==> src/rtl/mips_pkg.sv <==
// Shared MIPS encodings: opcode/funct values and the decode-stage instruction classes.
package mips_pkg;

  localparam logic [5:0] OP_RTYPE = 6'h00;
  localparam logic [5:0] OP_J     = 6'h02;
  localparam logic [5:0] OP_JAL   = 6'h03;
  localparam logic [5:0] OP_BEQ   = 6'h04;
  localparam logic [5:0] OP_BNE   = 6'h05;
  localparam logic [5:0] OP_ADDI  = 6'h08;
  localparam logic [5:0] OP_ANDI  = 6'h0C;
  localparam logic [5:0] OP_ORI   = 6'h0D;
  localparam logic [5:0] OP_LW    = 6'h23;
  localparam logic [5:0] OP_SW    = 6'h2B;

  localparam logic [5:0] FN_SLL = 6'h00;
  localparam logic [5:0] FN_SRL = 6'h02;
  localparam logic [5:0] FN_ADD = 6'h20;
  localparam logic [5:0] FN_SUB = 6'h22;
  localparam logic [5:0] FN_AND = 6'h24;
  localparam logic [5:0] FN_OR  = 6'h25;
  localparam logic [5:0] FN_SLT = 6'h2A;

  typedef enum logic [2:0] {
    CLS_R_ALU   = 3'd0,
    CLS_I_ARITH = 3'd1,
    CLS_I_LOGIC = 3'd2,
    CLS_LOAD    = 3'd3,
    CLS_STORE   = 3'd4,
    CLS_BRANCH  = 3'd5,
    CLS_JUMP    = 3'd6,
    CLS_ILLEGAL = 3'd7
  } inst_class_e;

  function automatic logic is_supported_funct(input logic [5:0] fn);
    return (fn == FN_SLL) || (fn == FN_SRL) || (fn == FN_ADD) || (fn == FN_SUB) ||
           (fn == FN_AND) || (fn == FN_OR)  || (fn == FN_SLT);
  endfunction

endpackage

==> src/rtl/inst_decode_stage_if.sv <==
// Fetch-side and decoded-side buses of the decode stage.
// Handshake: a beat moves on a rising edge where valid && ready; the master holds
// valid and its payload stable until then, and ready may depend combinationally on state.
interface inst_decode_stage_fetch_if #(
  parameter int PC_W = 32
);
  logic            in_valid;
  logic            in_ready;
  logic [31:0]     inst;
  logic [PC_W-1:0] pc_plus4;

  modport master (output in_valid, inst, pc_plus4, input in_ready);
  modport slave  (input in_valid, inst, pc_plus4, output in_ready);
endinterface

interface inst_decode_stage_dec_if #(
  parameter int DATA_W = 32,
  parameter int PC_W   = 32,
  parameter int REG_AW = 5
);
  logic              out_valid;
  logic              out_ready;
  logic [5:0]        opcode;
  logic [5:0]        funct;
  logic [4:0]        shamt;
  logic [REG_AW-1:0] rs;
  logic [REG_AW-1:0] rt;
  logic [REG_AW-1:0] rd;
  logic [DATA_W-1:0] imm_ext;
  logic [PC_W-1:0]   jump_target;
  logic [PC_W-1:0]   branch_target;
  logic [2:0]        inst_class;
  logic              illegal;

  modport master (output out_valid, opcode, funct, shamt, rs, rt, rd, imm_ext,
                  jump_target, branch_target, inst_class, illegal,
                  input out_ready);
  modport slave  (input out_valid, opcode, funct, shamt, rs, rt, rd, imm_ext,
                  jump_target, branch_target, inst_class, illegal,
                  output out_ready);
endinterface

==> src/rtl/inst_field_decode.sv <==
// Combinational field split, immediate extension, target computation and classification.
module inst_field_decode
  import mips_pkg::*;
#(
  parameter int DATA_W = 32,
  parameter int PC_W   = 32,
  parameter int REG_AW = 5
) (
  input  logic [31:0]       i_inst,
  input  logic [PC_W-1:0]   i_pc_plus4,
  output logic [5:0]        o_opcode,
  output logic [5:0]        o_funct,
  output logic [4:0]        o_shamt,
  output logic [REG_AW-1:0] o_rs,
  output logic [REG_AW-1:0] o_rt,
  output logic [REG_AW-1:0] o_rd,
  output logic [DATA_W-1:0] o_imm_ext,
  output logic [PC_W-1:0]   o_jump_target,
  output logic [PC_W-1:0]   o_branch_target,
  output inst_class_e       o_inst_class
);

  logic [DATA_W-1:0] w_imm_sext;
  logic [DATA_W-1:0] w_imm_zext;
  logic [PC_W-1:0]   w_branch_off;

  assign w_imm_sext   = {{(DATA_W-16){i_inst[15]}}, i_inst[15:0]};
  assign w_imm_zext   = {{(DATA_W-16){1'b0}}, i_inst[15:0]};
  assign w_branch_off = {{(PC_W-18){i_inst[15]}}, i_inst[15:0], 2'b00};

  always_comb begin : p_decode
    logic w_rstyle;
    logic w_itype;
    w_rstyle        = 1'b0;
    w_itype         = 1'b0;
    o_opcode        = i_inst[31:26];
    o_funct         = '0;
    o_shamt         = '0;
    o_rs            = '0;
    o_rt            = '0;
    o_rd            = '0;
    o_imm_ext       = '0;
    o_inst_class    = CLS_ILLEGAL;
    o_jump_target   = i_pc_plus4;
    o_jump_target[27:0] = {i_inst[25:0], 2'b00};
    o_branch_target = i_pc_plus4 + w_branch_off;

    case (i_inst[31:26])
      OP_RTYPE: begin
        w_rstyle = 1'b1;
        if (is_supported_funct(i_inst[5:0])) o_inst_class = CLS_R_ALU;
      end
      OP_ADDI: begin w_itype = 1'b1; o_imm_ext = w_imm_sext; o_inst_class = CLS_I_ARITH; end
      OP_ANDI,
      OP_ORI:  begin w_itype = 1'b1; o_imm_ext = w_imm_zext; o_inst_class = CLS_I_LOGIC; end
      OP_LW:   begin w_itype = 1'b1; o_imm_ext = w_imm_sext; o_inst_class = CLS_LOAD;    end
      OP_SW:   begin w_itype = 1'b1; o_imm_ext = w_imm_sext; o_inst_class = CLS_STORE;   end
      OP_BEQ,
      OP_BNE:  begin w_itype = 1'b1; o_imm_ext = w_imm_sext; o_inst_class = CLS_BRANCH;  end
      OP_J:    o_inst_class = CLS_JUMP;
      OP_JAL:  begin o_inst_class = CLS_JUMP; o_rd = REG_AW'(5'd31); end
      default: w_rstyle = 1'b1;
    endcase

    if (w_itype) begin
      o_rs = REG_AW'(i_inst[25:21]);
      o_rt = REG_AW'(i_inst[20:16]);
    end
    // Unsupported encodings still expose R-style fields for debug/trap handling.
    if (w_rstyle) begin
      o_rs    = REG_AW'(i_inst[25:21]);
      o_rt    = REG_AW'(i_inst[20:16]);
      o_rd    = REG_AW'(i_inst[15:11]);
      o_shamt = i_inst[10:6];
      o_funct = i_inst[5:0];
      if (i_inst[31:26] == OP_RTYPE && (i_inst[5:0] == FN_SLL || i_inst[5:0] == FN_SRL))
        o_rs = '0;
    end
  end

endmodule

==> src/rtl/inst_decode_stage.sv <==
// Registered decode stage: one-entry valid/ready buffer with flush, fed by inst_field_decode.
module inst_decode_stage
  import mips_pkg::*;
#(
  parameter int DATA_W = 32,
  parameter int PC_W   = 32,
  parameter int REG_AW = 5,
  parameter int CNT_W  = 16
) (
  input  logic                 clk,
  input  logic                 reset,
  input  logic                 flush,
  inst_decode_stage_fetch_if.slave fetch,
  inst_decode_stage_dec_if.master  dec,
  output logic [CNT_W-1:0]     dec_count
);

  if (DATA_W < 32) begin : g_bad_data_w
    $error("DATA_W must be >= 32");
  end
  if (PC_W < 28) begin : g_bad_pc_w
    $error("PC_W must be >= 28");
  end
  if (REG_AW < 5) begin : g_bad_reg_aw
    $error("REG_AW must be >= 5");
  end

  logic [5:0]        w_opcode, w_funct;
  logic [4:0]        w_shamt;
  logic [REG_AW-1:0] w_rs, w_rt, w_rd;
  logic [DATA_W-1:0] w_imm_ext;
  logic [PC_W-1:0]   w_jump_target, w_branch_target;
  inst_class_e       w_inst_class;
  logic              w_in_ready, w_capture, w_drain;

  logic              r_valid;
  logic [5:0]        r_opcode, r_funct;
  logic [4:0]        r_shamt;
  logic [REG_AW-1:0] r_rs, r_rt, r_rd;
  logic [DATA_W-1:0] r_imm_ext;
  logic [PC_W-1:0]   r_jump_target, r_branch_target;
  inst_class_e       r_inst_class;
  logic [CNT_W-1:0]  r_count;

  inst_field_decode #(
    .DATA_W (DATA_W),
    .PC_W   (PC_W),
    .REG_AW (REG_AW)
  ) u_field_decode (
    .i_inst          (fetch.inst),
    .i_pc_plus4      (fetch.pc_plus4),
    .o_opcode        (w_opcode),
    .o_funct         (w_funct),
    .o_shamt         (w_shamt),
    .o_rs            (w_rs),
    .o_rt            (w_rt),
    .o_rd            (w_rd),
    .o_imm_ext       (w_imm_ext),
    .o_jump_target   (w_jump_target),
    .o_branch_target (w_branch_target),
    .o_inst_class    (w_inst_class)
  );

  // Drain and capture may happen in the same cycle for full throughput.
  assign w_in_ready = !r_valid || dec.out_ready;
  assign w_capture  = fetch.in_valid && w_in_ready && !flush;
  assign w_drain    = r_valid && dec.out_ready && !flush;

  always_ff @(posedge clk) begin
    if (reset) begin
      r_valid         <= 1'b0;
      r_opcode        <= '0;
      r_funct         <= '0;
      r_shamt         <= '0;
      r_rs            <= '0;
      r_rt            <= '0;
      r_rd            <= '0;
      r_imm_ext       <= '0;
      r_jump_target   <= '0;
      r_branch_target <= '0;
      r_inst_class    <= CLS_R_ALU;
      r_count         <= '0;
    end else begin
      if (flush)          r_valid <= 1'b0;
      else if (w_capture) r_valid <= 1'b1;
      else if (w_drain)   r_valid <= 1'b0;

      if (w_capture) begin
        r_opcode        <= w_opcode;
        r_funct         <= w_funct;
        r_shamt         <= w_shamt;
        r_rs            <= w_rs;
        r_rt            <= w_rt;
        r_rd            <= w_rd;
        r_imm_ext       <= w_imm_ext;
        r_jump_target   <= w_jump_target;
        r_branch_target <= w_branch_target;
        r_inst_class    <= w_inst_class;
      end

      if (w_drain) r_count <= r_count + 1'b1;
    end
  end

  assign fetch.in_ready    = w_in_ready;
  assign dec.out_valid     = r_valid;
  assign dec.opcode        = r_opcode;
  assign dec.funct         = r_funct;
  assign dec.shamt         = r_shamt;
  assign dec.rs            = r_rs;
  assign dec.rt            = r_rt;
  assign dec.rd            = r_rd;
  assign dec.imm_ext       = r_imm_ext;
  assign dec.jump_target   = r_jump_target;
  assign dec.branch_target = r_branch_target;
  assign dec.inst_class    = r_inst_class;
  assign dec.illegal       = (r_inst_class == CLS_ILLEGAL);
  assign dec_count         = r_count;

endmodule

==> src/flat_wrapper.sv <==
// flat-port wrapper written by rule: the top's interface ports become plain ports
module inst_decode_stage_flat import mips_pkg::*;
#(
  parameter int DATA_W = 32,
  parameter int PC_W   = 32,
  parameter int REG_AW = 5,
  parameter int CNT_W  = 16
)
  (clk, reset, flush, dec_count, fetch_in_valid, fetch_inst, fetch_pc_plus4, fetch_in_ready, dec_out_valid, dec_opcode, dec_funct, dec_shamt, dec_rs, dec_rt, dec_rd, dec_imm_ext, dec_jump_target, dec_branch_target, dec_inst_class, dec_illegal, dec_out_ready);
  inst_decode_stage_fetch_if #(.PC_W(PC_W)) fetch_i ();
  inst_decode_stage_dec_if #(.DATA_W(DATA_W), .PC_W(PC_W), .REG_AW(REG_AW)) dec_i ();
  input  logic clk;
  input  logic reset;
  input  logic flush;
  output logic [CNT_W-1:0] dec_count;
  input wire logic [$bits(fetch_i.in_valid)-1:0] fetch_in_valid;
  input wire logic [$bits(fetch_i.inst)-1:0] fetch_inst;
  input wire logic [$bits(fetch_i.pc_plus4)-1:0] fetch_pc_plus4;
  output wire logic [$bits(fetch_i.in_ready)-1:0] fetch_in_ready;
  output wire logic [$bits(dec_i.out_valid)-1:0] dec_out_valid;
  output wire logic [$bits(dec_i.opcode)-1:0] dec_opcode;
  output wire logic [$bits(dec_i.funct)-1:0] dec_funct;
  output wire logic [$bits(dec_i.shamt)-1:0] dec_shamt;
  output wire logic [$bits(dec_i.rs)-1:0] dec_rs;
  output wire logic [$bits(dec_i.rt)-1:0] dec_rt;
  output wire logic [$bits(dec_i.rd)-1:0] dec_rd;
  output wire logic [$bits(dec_i.imm_ext)-1:0] dec_imm_ext;
  output wire logic [$bits(dec_i.jump_target)-1:0] dec_jump_target;
  output wire logic [$bits(dec_i.branch_target)-1:0] dec_branch_target;
  output wire logic [$bits(dec_i.inst_class)-1:0] dec_inst_class;
  output wire logic [$bits(dec_i.illegal)-1:0] dec_illegal;
  input wire logic [$bits(dec_i.out_ready)-1:0] dec_out_ready;
  assign fetch_i.in_valid = fetch_in_valid;
  assign fetch_i.inst = fetch_inst;
  assign fetch_i.pc_plus4 = fetch_pc_plus4;
  assign fetch_in_ready = fetch_i.in_ready;
  assign dec_out_valid = dec_i.out_valid;
  assign dec_opcode = dec_i.opcode;
  assign dec_funct = dec_i.funct;
  assign dec_shamt = dec_i.shamt;
  assign dec_rs = dec_i.rs;
  assign dec_rt = dec_i.rt;
  assign dec_rd = dec_i.rd;
  assign dec_imm_ext = dec_i.imm_ext;
  assign dec_jump_target = dec_i.jump_target;
  assign dec_branch_target = dec_i.branch_target;
  assign dec_inst_class = dec_i.inst_class;
  assign dec_illegal = dec_i.illegal;
  assign dec_i.out_ready = dec_out_ready;
  inst_decode_stage #(.DATA_W(DATA_W), .PC_W(PC_W), .REG_AW(REG_AW), .CNT_W(CNT_W)) u_core (.clk(clk), .reset(reset), .flush(flush), .fetch(fetch_i), .dec(dec_i), .dec_count(dec_count));
endmodule
==> config.mk <==
export PLATFORM = asap7
export DESIGN_NAME = inst_decode_stage_flat
export DESIGN_NICKNAME = d
export VERILOG_FILES = /design/src/rtl/mips_pkg.sv /design/src/rtl/inst_decode_stage_if.sv /design/src/rtl/inst_field_decode.sv /design/src/rtl/inst_decode_stage.sv /design/src/flat_wrapper.sv
export SDC_FILE = /design/constraint.sdc
export NUM_CORES = 1
export LEC_CHECK = 0
export BUFFER_PORTS_ARGS = -buffer_cell BUFx2_ASAP7_75t_R
export CAP_MARGIN = 5
export CORE_UTILIZATION = 45
export CORNER = TC
export DETAILED_ROUTE_END_ITERATION = 10
export PLACE_DENSITY = 0.72
export SETUP_SLACK_MARGIN = 40.0
export SYNTH_ARGS = -nofsm -noshare
export SYNTH_HDL_FRONTEND = slang
export SYNTH_SLANG_ARGS = --single-unit
==> constraint.sdc <==
# times in ps, capacitances in fF
create_clock -name clk -period 335 [get_ports clk]
set_input_delay 33.5 -clock clk [delete_from_list [all_inputs] [get_ports clk]]
set_output_delay 33.5 -clock clk [all_outputs]
set_load 0.5 [all_outputs]
==> metrics.txt, run 1 <==
Worst Path Max Fanout=3; CP max stage delay=55 ps; most frequent cells in the layout=BUFx2, INVx1, DFFHQNx1, AND2x2, NAND2x1; fin crit share=0.8980; Setup WS post-layout=34.16 ps; H-tree levels=4; total chip power=0.001271 W; Avg Synthesized Cell Area=0.1205 um2; via density per instance=6.941; pin count of the biggest net entering global routing=52; simple logic cell fraction of the synthesized area=0.2337; worst relative slew slack=0.5922; grt ovf=0; DRC violations left=0; post-synth top area cell=DFFHQNx1; Tot GR Track Use=0.1008; Req. time, crit path=406 ps; status=complete, no violations; share of the synthesized area in the top cell type=0.3274; compound-cell area share of the yosys netlist=0.2458; Max IR drop VDD=3.714 mV; Worst Path Buf+Inv=0; skew final=7.049 ps; Hold Vio Cnt, Final=0; Mapped Area=116.7 um2; kind of cell adding the most delay to the critical path=simple AND/OR/NAND/NOR gates; full die area=327.6 um2; Hold WC Path Type=in2reg; largest family of logic cells by synthesized area=compound AO/OA/AOI/OAI gates; most used cell along the critical path=OR2x2; WP data arrival=372 ps; post-route ant nets=0; Ys Warns=1; GP Congestion=0.5895; core box area=255.5 um2; setup violators final=0; Slew Limit Fails=0; crit path max-delay cell type=OR5x2; DP HPWL=2.109 mm; total iterations of the first detailed-routing run=4; ys flop type=DFFHQNx1; area grow syn2layout=22.29%; Die Y=18.10 um; Power Density=8905 mW/mm2; fmax=3.324 GHz; RSZ-0062 raised after global routing=yes; CTS root buffer=BUFx4; CTS buffer count=17; global-route wire length before repair=4.244 mm; Worst-path clk slew=17 ps; sequential area share after synthesis=0.3274; Ports=219; xor and xnor area share after synthesis=0.07848; Worst-Margin Slew=130.5 ps; clock buffer depth=2; post-layout min period=300.8 ps; adder-cell area share of the yosys netlist=0.009623; top cells by area, synth=DFFHQNx1, AND2x2, INVx1; critical-path cell list=OR2x2 -> OR5x2 -> OR5x1 -> OR3x1 -> OR2x2 -> XNOR2x1 -> AND2x4; DRT iter0 DRCs=243; share of cells above drive strength 1=0.4955; vias in the first global route=8,431; Layout Nets=1,266; DRT Wirelength=2.778 mm; via count=9,211; static leakage=130.6 nW; post-synthesis cell type count=41; critical path type=reg2reg; pre-CTS setup slack=-0.1192 ps; CTS tree=done; type of element capturing the critical path=flip-flop; synthesis-stage register bit count=131; Fin Setup TNS=0 ps; routed wire length per instance=2.093 um; Rows=59; post-synthesis cell count=968; diode count=0; # port buffers=216; asr flop ratio synth=0; commonest non-fill, non-tap cell in the layout=BUFx2; Initial Utilization=0.4567; # Max-Cap Violations=0; Die W=18.10 um; Worst-Skew Late Latency=85 ps; clock sinks=131; CP Launch Type=flip-flop
[registers in the layout, indices dropped and copies added, names as in the netlist]
signal / cells
u_core.dec.inst_class: 3
u_core.dec.out_valid: 1
u_core.dec.branch_target: 32
u_core.dec.imm_ext: 17
u_core.dec_count: 16
u_core.dec.shamt: 5
u_core.dec.jump_target: 30
u_core.dec.rt: 5
u_core.dec.rs: 5
u_core.dec.rd: 5
u_core.dec.funct: 6
u_core.dec.opcode: 6
[metrics by stage]
stage                     cell area (um2)  std cells    util  hold slack [ps]
after floorplan                     116.9        969       -            43.92
after global placement              133.5       1258  0.5225            58.36
after detailed placement            133.5       1258  0.5225            58.95
after CTS                           142.4       1323  0.5573          0.09994
after global routing                142.7       1327  0.5585          0.02633
final                               142.7       1327  0.5585            3.041
[worst register-to-register path, stage delays in order, from the launching register on]
cell and delay (ps):
DFFHQNx1 54, OR2x2 30, OR5x2 56, OR5x1 50, OR3x1 34, OR2x2 28
XNOR2x1 14, AND2x4 21
[final timing paths]
check                                         start                                         to  slack, ps  depth (start not counted)
hold reg to reg   u_core.dec.opcode[4]$_SDFFE_PP0P_          u_core.dec.opcode[4]$_SDFFE_PP0P_         59                          1
setup / recovery  u_core.dec.out_valid$_SDFFE_PP0P_          u_core.dec_count[15]$_SDFFE_PP0P_         34                          7
setup reg to reg  u_core.dec.out_valid$_SDFFE_PP0P_          u_core.dec_count[15]$_SDFFE_PP0P_         34                          7
hold / removal                                reset  u_core.dec.branch_target[26]$_SDFFE_PP0P_          3                          3
[final cells by class]
class | count | area [um2]
inverter | 158 | 6.940
timing repair buffer | 280 | 21.26
sequential | 131 | 38.20
clock inverter | 14 | 2.872
tie | 2 | 0.08748
tap | 118 | 3.441
multi-input combinational | 606 | 66.31
fill | 1380 | 112.8
clock buffer | 18 | 3.572
[cell usage after synthesis, drive strengths merged, types with 19 or more instances]
master	instances
OA21	48
XNOR2	23
DFFHQN	131
OR2	26
BUF	72
OA211	51
AND2	85
XOR2	34
NAND2	75
NOR2	34
AND3	28
INV	158
AO21	38
AO22	19
OAI22	22
[timing repair]
action / in CTS / in global routing
cloned: 0 / 0
endpoints found under the hold margin: 33 / 4
resized for setup: 1 / 0
pin swaps: 3 / 2
hold buffers: 30 / 4
endpoints found under the setup margin: 4 / 4
setup buffers: 3 / 0
[power by group]
group / internal (W) / switching, W
registers: 0.000492 / 0.0000105
logic: 0.000145 / 0.000135
clock network: 0.000251 / 0.000237
total: 0.000887 / 0.000383
[cell families after synthesis]
kind of cell | Yosys count
xor+xnor | 57
buf+inv | 230
other cells | 1
compound gates | 239
flops | 131
fa+ha+maj | 8
simple gates | 302
[metal layers]
metal,GRT usage,vias up,wire length (um)
M6,0,0,0
M7,0,-,0
M1,-,3660,-
M3,0.1940,567,1278
M2,0.2350,4866,1094
M4,0.03613,118,304
M5,0.02914,0,100
No activity file was read; power rests on OpenSTA's default activity.
==> run 2, diff against run 1 <==
==> constraint.sdc (replaced) <==
# times in ps, capacitances in fF
create_clock -name clk -period 335 [get_ports clk]
set_input_delay 50.25 -clock clk [delete_from_list [all_inputs] [get_ports clk]]
set_output_delay 50.25 -clock clk [all_outputs]
set_load 0.5 [all_outputs]
==> run 2 against run 1 <==
Compared with the run above:
- sequential power about the same
- largest cell class unchanged
- setup slack worse by 12 ps
- register-to-register slack worse by 12 ps
- highest routed layer unchanged
- via count fell by 0.36%
- first-iteration DRC count is 13% lower
- clock-buffer cell count up 1
- clock power is 5.3% higher
- final cell count shrank 0.75%
- core utilization is 0.21 points higher
- global-route usage rose by 0.19 points
- largest power group is now the clock network
- worst hold slack improved by 1.3 ps
- fmax is 3.8% lower
==> metrics.txt, run 2 (synthesis results as in run 1) <==
Max IR drop VDD=3.432 mV; DRT iter0 DRCs=212; switching power=0.0003869 W; clock network fraction of design power=0.396; skew final=4.669 ps; via count=9,178; Hold Vio Cnt, Final=0; crit path max-delay cell type=DFFHQNx1; vias in the first global route=8,465; CP Launch Type=flip-flop; post-route ant nets=0; area grow syn2layout=22.76%; cell-internal power=0.0009113 W; Slew Limit Fails=0; Tot GR Track Use=0.1027; share of cells above drive strength 1=0.4929; Power Density=9065 mW/mm2; clock sinks=131; status=complete, no violations; commonest non-fill, non-tap cell in the layout=BUFx2; Initial Utilization=0.4567; Fin Setup TNS=0 ps; WHS=4.359 ps; RSZ-0062 raised after global routing=yes; Layout Nets=1,256; Worst-Margin Slew=127.7 ps; Ports=219; # fillers=1,365; fmax=3.197 GHz; most frequent cells in the layout=BUFx2, INVx1, DFFHQNx1, AND2x2, NAND2x1; Worst-path clk slew=16 ps; Worst Path Max Fanout=3; via density per instance=6.969; clock buffer depth=2; Hold WC Path Type=in2reg; Comb pwr share=0.217; WP data arrival=384 ps; worst relative slew slack=0.6010; max reg flops=32; pin count of the biggest net entering global routing=70; H-tree levels=4; DP HPWL=2.159 mm; fin crit share=0.9338; Setup WS post-layout=22.18 ps; Req. time, crit path=406 ps; grt ovf=0; static leakage=132.7 nW; Reg area=38.20 um2; CTS root buffer=BUFx4; Die Y=18.10 um; # Max-Cap Violations=0; Sw Share=0.2980; full die area=327.6 um2; fin cells=1,317; total iterations of the first detailed-routing run=4; GP Congestion=0.5736; type of element capturing the critical path=flip-flop; Rows=59; multi-input logic area=66.48 um2; core box area=255.5 um2; CP max stage delay=55 ps; pre-CTS setup slack=-6.681 ps; setup violators final=0; post-layout min period=312.8 ps; critical path type=reg2reg; Reg power frac=0.387; CTS tree=done; DRC violations left=0; Worst-Skew Late Latency=83 ps; total chip power=0.001298 W; global-route wire length before repair=4.321 mm; # port buffers=216; Die W=18.10 um; critical-path cell list=OR2x2 -> OR5x1 -> BUFx6f -> OR5x1 -> OR3x1 -> OR2x2 -> XNOR2x1 -> AND2x4; routed wire length per instance=2.137 um; Inst Count DP=1,274; DRT Wirelength=2.815 mm; diode count=0; CTS buffer count=17
run 2: cell types whose count changed in the layout (fill, tap and decap cells not counted), moves of 3 or more:
| cell | change |
|---|---|
| BUFx6f | +5 |
| INVx6 | +3 |
| CKINVDCx6p67 | +3 |
| BUFx2 | -31 |
| BUFx10 | -3 |
| BUFx3 | +17 |
run 2: worst paths after layout:
kind,startpoint,end,slack [ps],depth (start not counted)
worst max register to register,u_core.dec.out_valid$_SDFFE_PP0P_,u_core.dec_count[15]$_SDFFE_PP0P_,22,8
worst min-delay path,fetch_inst[22],u_core.dec.rs[1]$_SDFFE_PP0P_,4,3
worst min register to register,u_core.dec.opcode[4]$_SDFFE_PP0P_,u_core.dec.opcode[4]$_SDFFE_PP0P_,58,1
worst max-delay path,u_core.dec.out_valid$_SDFFE_PP0P_,u_core.dec_count[15]$_SDFFE_PP0P_,22,8
run 2: critical path: cells and delay by family (launching register included):
family	cells	cell delay, ps
simple gates	6	211
flops	1	55
buf+inv	1	20
xor+xnor	1	14
run 2: what timing repair did:
item / CTS / global route
hold buffers: 1 / 2
endpoints found under the setup margin: 2 / 36
resized for setup: 0 / 5
pin swaps: 3 / 8
endpoints found under the hold margin: 1 / 2
setup buffers: 3 / 5
run 2: routing by layer:
metal | up-vias | track usage | routed length, um
M7 | - | 0 | 0
M6 | 0 | 0 | 0
M5 | 0 | 0.02491 | 91
M4 | 122 | 0.04131 | 323
M3 | 552 | 0.1952 | 1290
M2 | 4865 | 0.2426 | 1110
M1 | 3639 | - | -
run 2: power groups by stage:
stage | Combinational [W] | Sequential [W] | Clock, W
after floorplan | 0.000207 | 0.000517 | 0
after global placement | 0.000280 | 0.000518 | 0
after detailed placement | 0.000281 | 0.000518 | 0
after CTS | 0.000282 | 0.000503 | 0.000521
after global routing | 0.000296 | 0.000502 | 0.000535
final | 0.000282 | 0.000502 | 0.000514
run 2: final cells by class:
type / count / share of cell area
Multi-Input combinational cell: 606 / 0.4642
Inverter: 158 / 0.04856
Sequential cell: 131 / 0.2667
Tap cell: 118 / 0.02403
Clock buffer: 19 / 0.02738
Timing Repair Buffer: 270 / 0.1471
Tie cell: 2 / 0.0006108
Clock inverter: 13 / 0.02138
run 2: stage by stage:
step | area (um2) | utilization
2_1_floorplan | 117.6 | -
3_3_place_gp | 135.1 | 0.5289
3_5_place_dp | 135.1 | 0.5289
4_1_cts | 142.4 | 0.5576
5_1_grt | 143.2 | 0.5606
6_report | 143.2 | 0.5606
==> run 3, diff against run 2 <==
PLACE_DENSITY = 0.7   (was 0.72)
clock period = 370 ps   (was 335 ps; I/O delays follow)
==> run 3 against run 2 <==
Compared with the run above:
- clock power fell by 14%
- worst hold slack improved by 1.6 ps
- sequential cell count is the same
- die area is the same
- total power is 12% lower
- first-iteration DRC count grew 39%
- fmax decreased by 1.4%
- core utilization fell by 1.3 points
- clock skew up 1.2 ps
- global-route usage fell by 0.25 points
- non-clock buffer count fell by 31
- critical path type unchanged
- critical endpoint unchanged
- largest cell class unchanged
- largest power group is now sequential cells
==> metrics.txt, run 3 (synthesis results as in run 1) <==
status=complete, no violations; worst relative slew slack=0.6101; fin cells=1,286; CP Launch Type=flip-flop; Worst-path clk slew=17 ps; via count=8,992; WP data arrival=391 ps; vias in the first global route=8,220; setup violators final=0; WHS Path Cells=2; total iterations of the first detailed-routing run=4; # port buffers=216; WHS=6.003 ps; clock sinks=131; Tot GR Track Use=0.1002; full die area=327.6 um2; routed wire length per instance=2.122 um; CTS root buffer=BUFx4; Slew Limit Fails=0; Worst-Margin Slew=124.8 ps; area grow syn2layout=19.82%; multi-input logic area=66.22 um2; RSZ-0062 raised after global routing=no; Hold Vio Cnt, Final=0; # fillers=1,395; Initial Utilization=0.4567; reg2reg path depth=7; Inst Count DP=1,251; via density per instance=6.992; DRC violations left=0; CTS tree=done; CTS buffer count=17; diode count=0; core box area=255.5 um2; H-tree levels=4; Req. time, crit path=444 ps; static leakage=126.8 nW; Hold WC Path Type=in2reg; post-layout min period=317.1 ps; type of element capturing the critical path=flip-flop; max reg flops=32; DP HPWL=2.112 mm; GP Congestion=0.5771; DRT Wirelength=2.729 mm; commonest non-fill, non-tap cell in the layout=BUFx2; Rows=59; grt ovf=0; # Max-Cap Violations=0; Power Density=8186 mW/mm2; Reg area=38.20 um2; clock buffer depth=2; Die Y=18.10 um; Layout Nets=1,225; global-route wire length before repair=4.200 mm; skew final=5.819 ps; Max IR drop VDD=3.056 mV; fin crit share=0.8571; post-route ant nets=0; Worst-Skew Late Latency=87 ps; pin count of the biggest net entering global routing=51; DRT iter0 DRCs=295; most frequent cells in the layout=BUFx2, INVx1, DFFHQNx1, AND2x2, NAND2x1; Ports=219; critical path type=reg2reg; Die W=18.10 um; Fin Setup TNS=0 ps; share of cells above drive strength 1=0.4760; fmax=3.153 GHz; Worst Path Max Fanout=4
==> run 3: power by group <==
group	switching, W	internal [W]
Sequential	0.00000964	0.000445
Clock	0.000216	0.000228
Combinational	0.000120	0.000125
==> run 3: area by class of cell <==
type | instances | share of cell area
Inverter | 158 | 0.04965
Timing Repair Buffer | 239 | 0.1291
Multi-Input combinational cell | 606 | 0.4737
Clock buffer | 18 | 0.02555
Clock inverter | 14 | 0.02347
Tie cell | 2 | 0.0006258
Tap cell | 118 | 0.02461
Sequential cell | 131 | 0.2733
==> run 3: worst paths after layout <==
path	start	end	slack (ps)
worst min register to register	u_core.dec.opcode[4]$_SDFFE_PP0P_	u_core.dec.opcode[4]$_SDFFE_PP0P_	60
worst min-delay path	fetch_in_valid	u_core.dec.out_valid$_SDFFE_PP0P_	6
worst max-delay path	u_core.dec.out_valid$_SDFFE_PP0P_	u_core.dec_count[15]$_SDFFE_PP0P_	53
worst max register to register	u_core.dec.out_valid$_SDFFE_PP0P_	u_core.dec_count[15]$_SDFFE_PP0P_	53
==> run 3: what timing repair did <==
item / in CTS / in global routing
setup buffers: 0 / 3
resized for setup: 0 / 0
endpoints found under the setup margin: 0 / 1
hold endpoints to repair: 0 / 0
hold buffers: 0 / 0
==> run 3: metal layers <==
metal / routed length, um / share of wire / global-route usage
M2: 1097 / 0.40 / 0.2370
M3: 1229 / 0.45 / 0.1865
M4: 298 / 0.11 / 0.03890
M5: 103 / 0.038 / 0.03026
M6: 0 / 0 / 0
M7: 0 / 0 / 0
==> run 3: critical path, cell delays in order (launching register included) <==
cell,delay [ps]
DFFHQNx1,62
OR2x2,33
OR5x1,43
OR5x1,60
OR3x1,42
OR2x2,30
XNOR2x1,14
AND2x4,20
==> run 3: stage by stage <==
stage	power (W)	area [um2]	util	setup WS (ps)
final	0.001144	139.8	0.5472	52.87
after global routing	0.001176	139.8	0.5472	44.69
after CTS	0.001150	139.5	0.5461	40.93
after detailed placement	0.0007147	132.7	0.5193	9.922
after global placement	0.0007143	132.7	0.5193	11.80
after floorplan	0.0006523	116.7	-	35.20
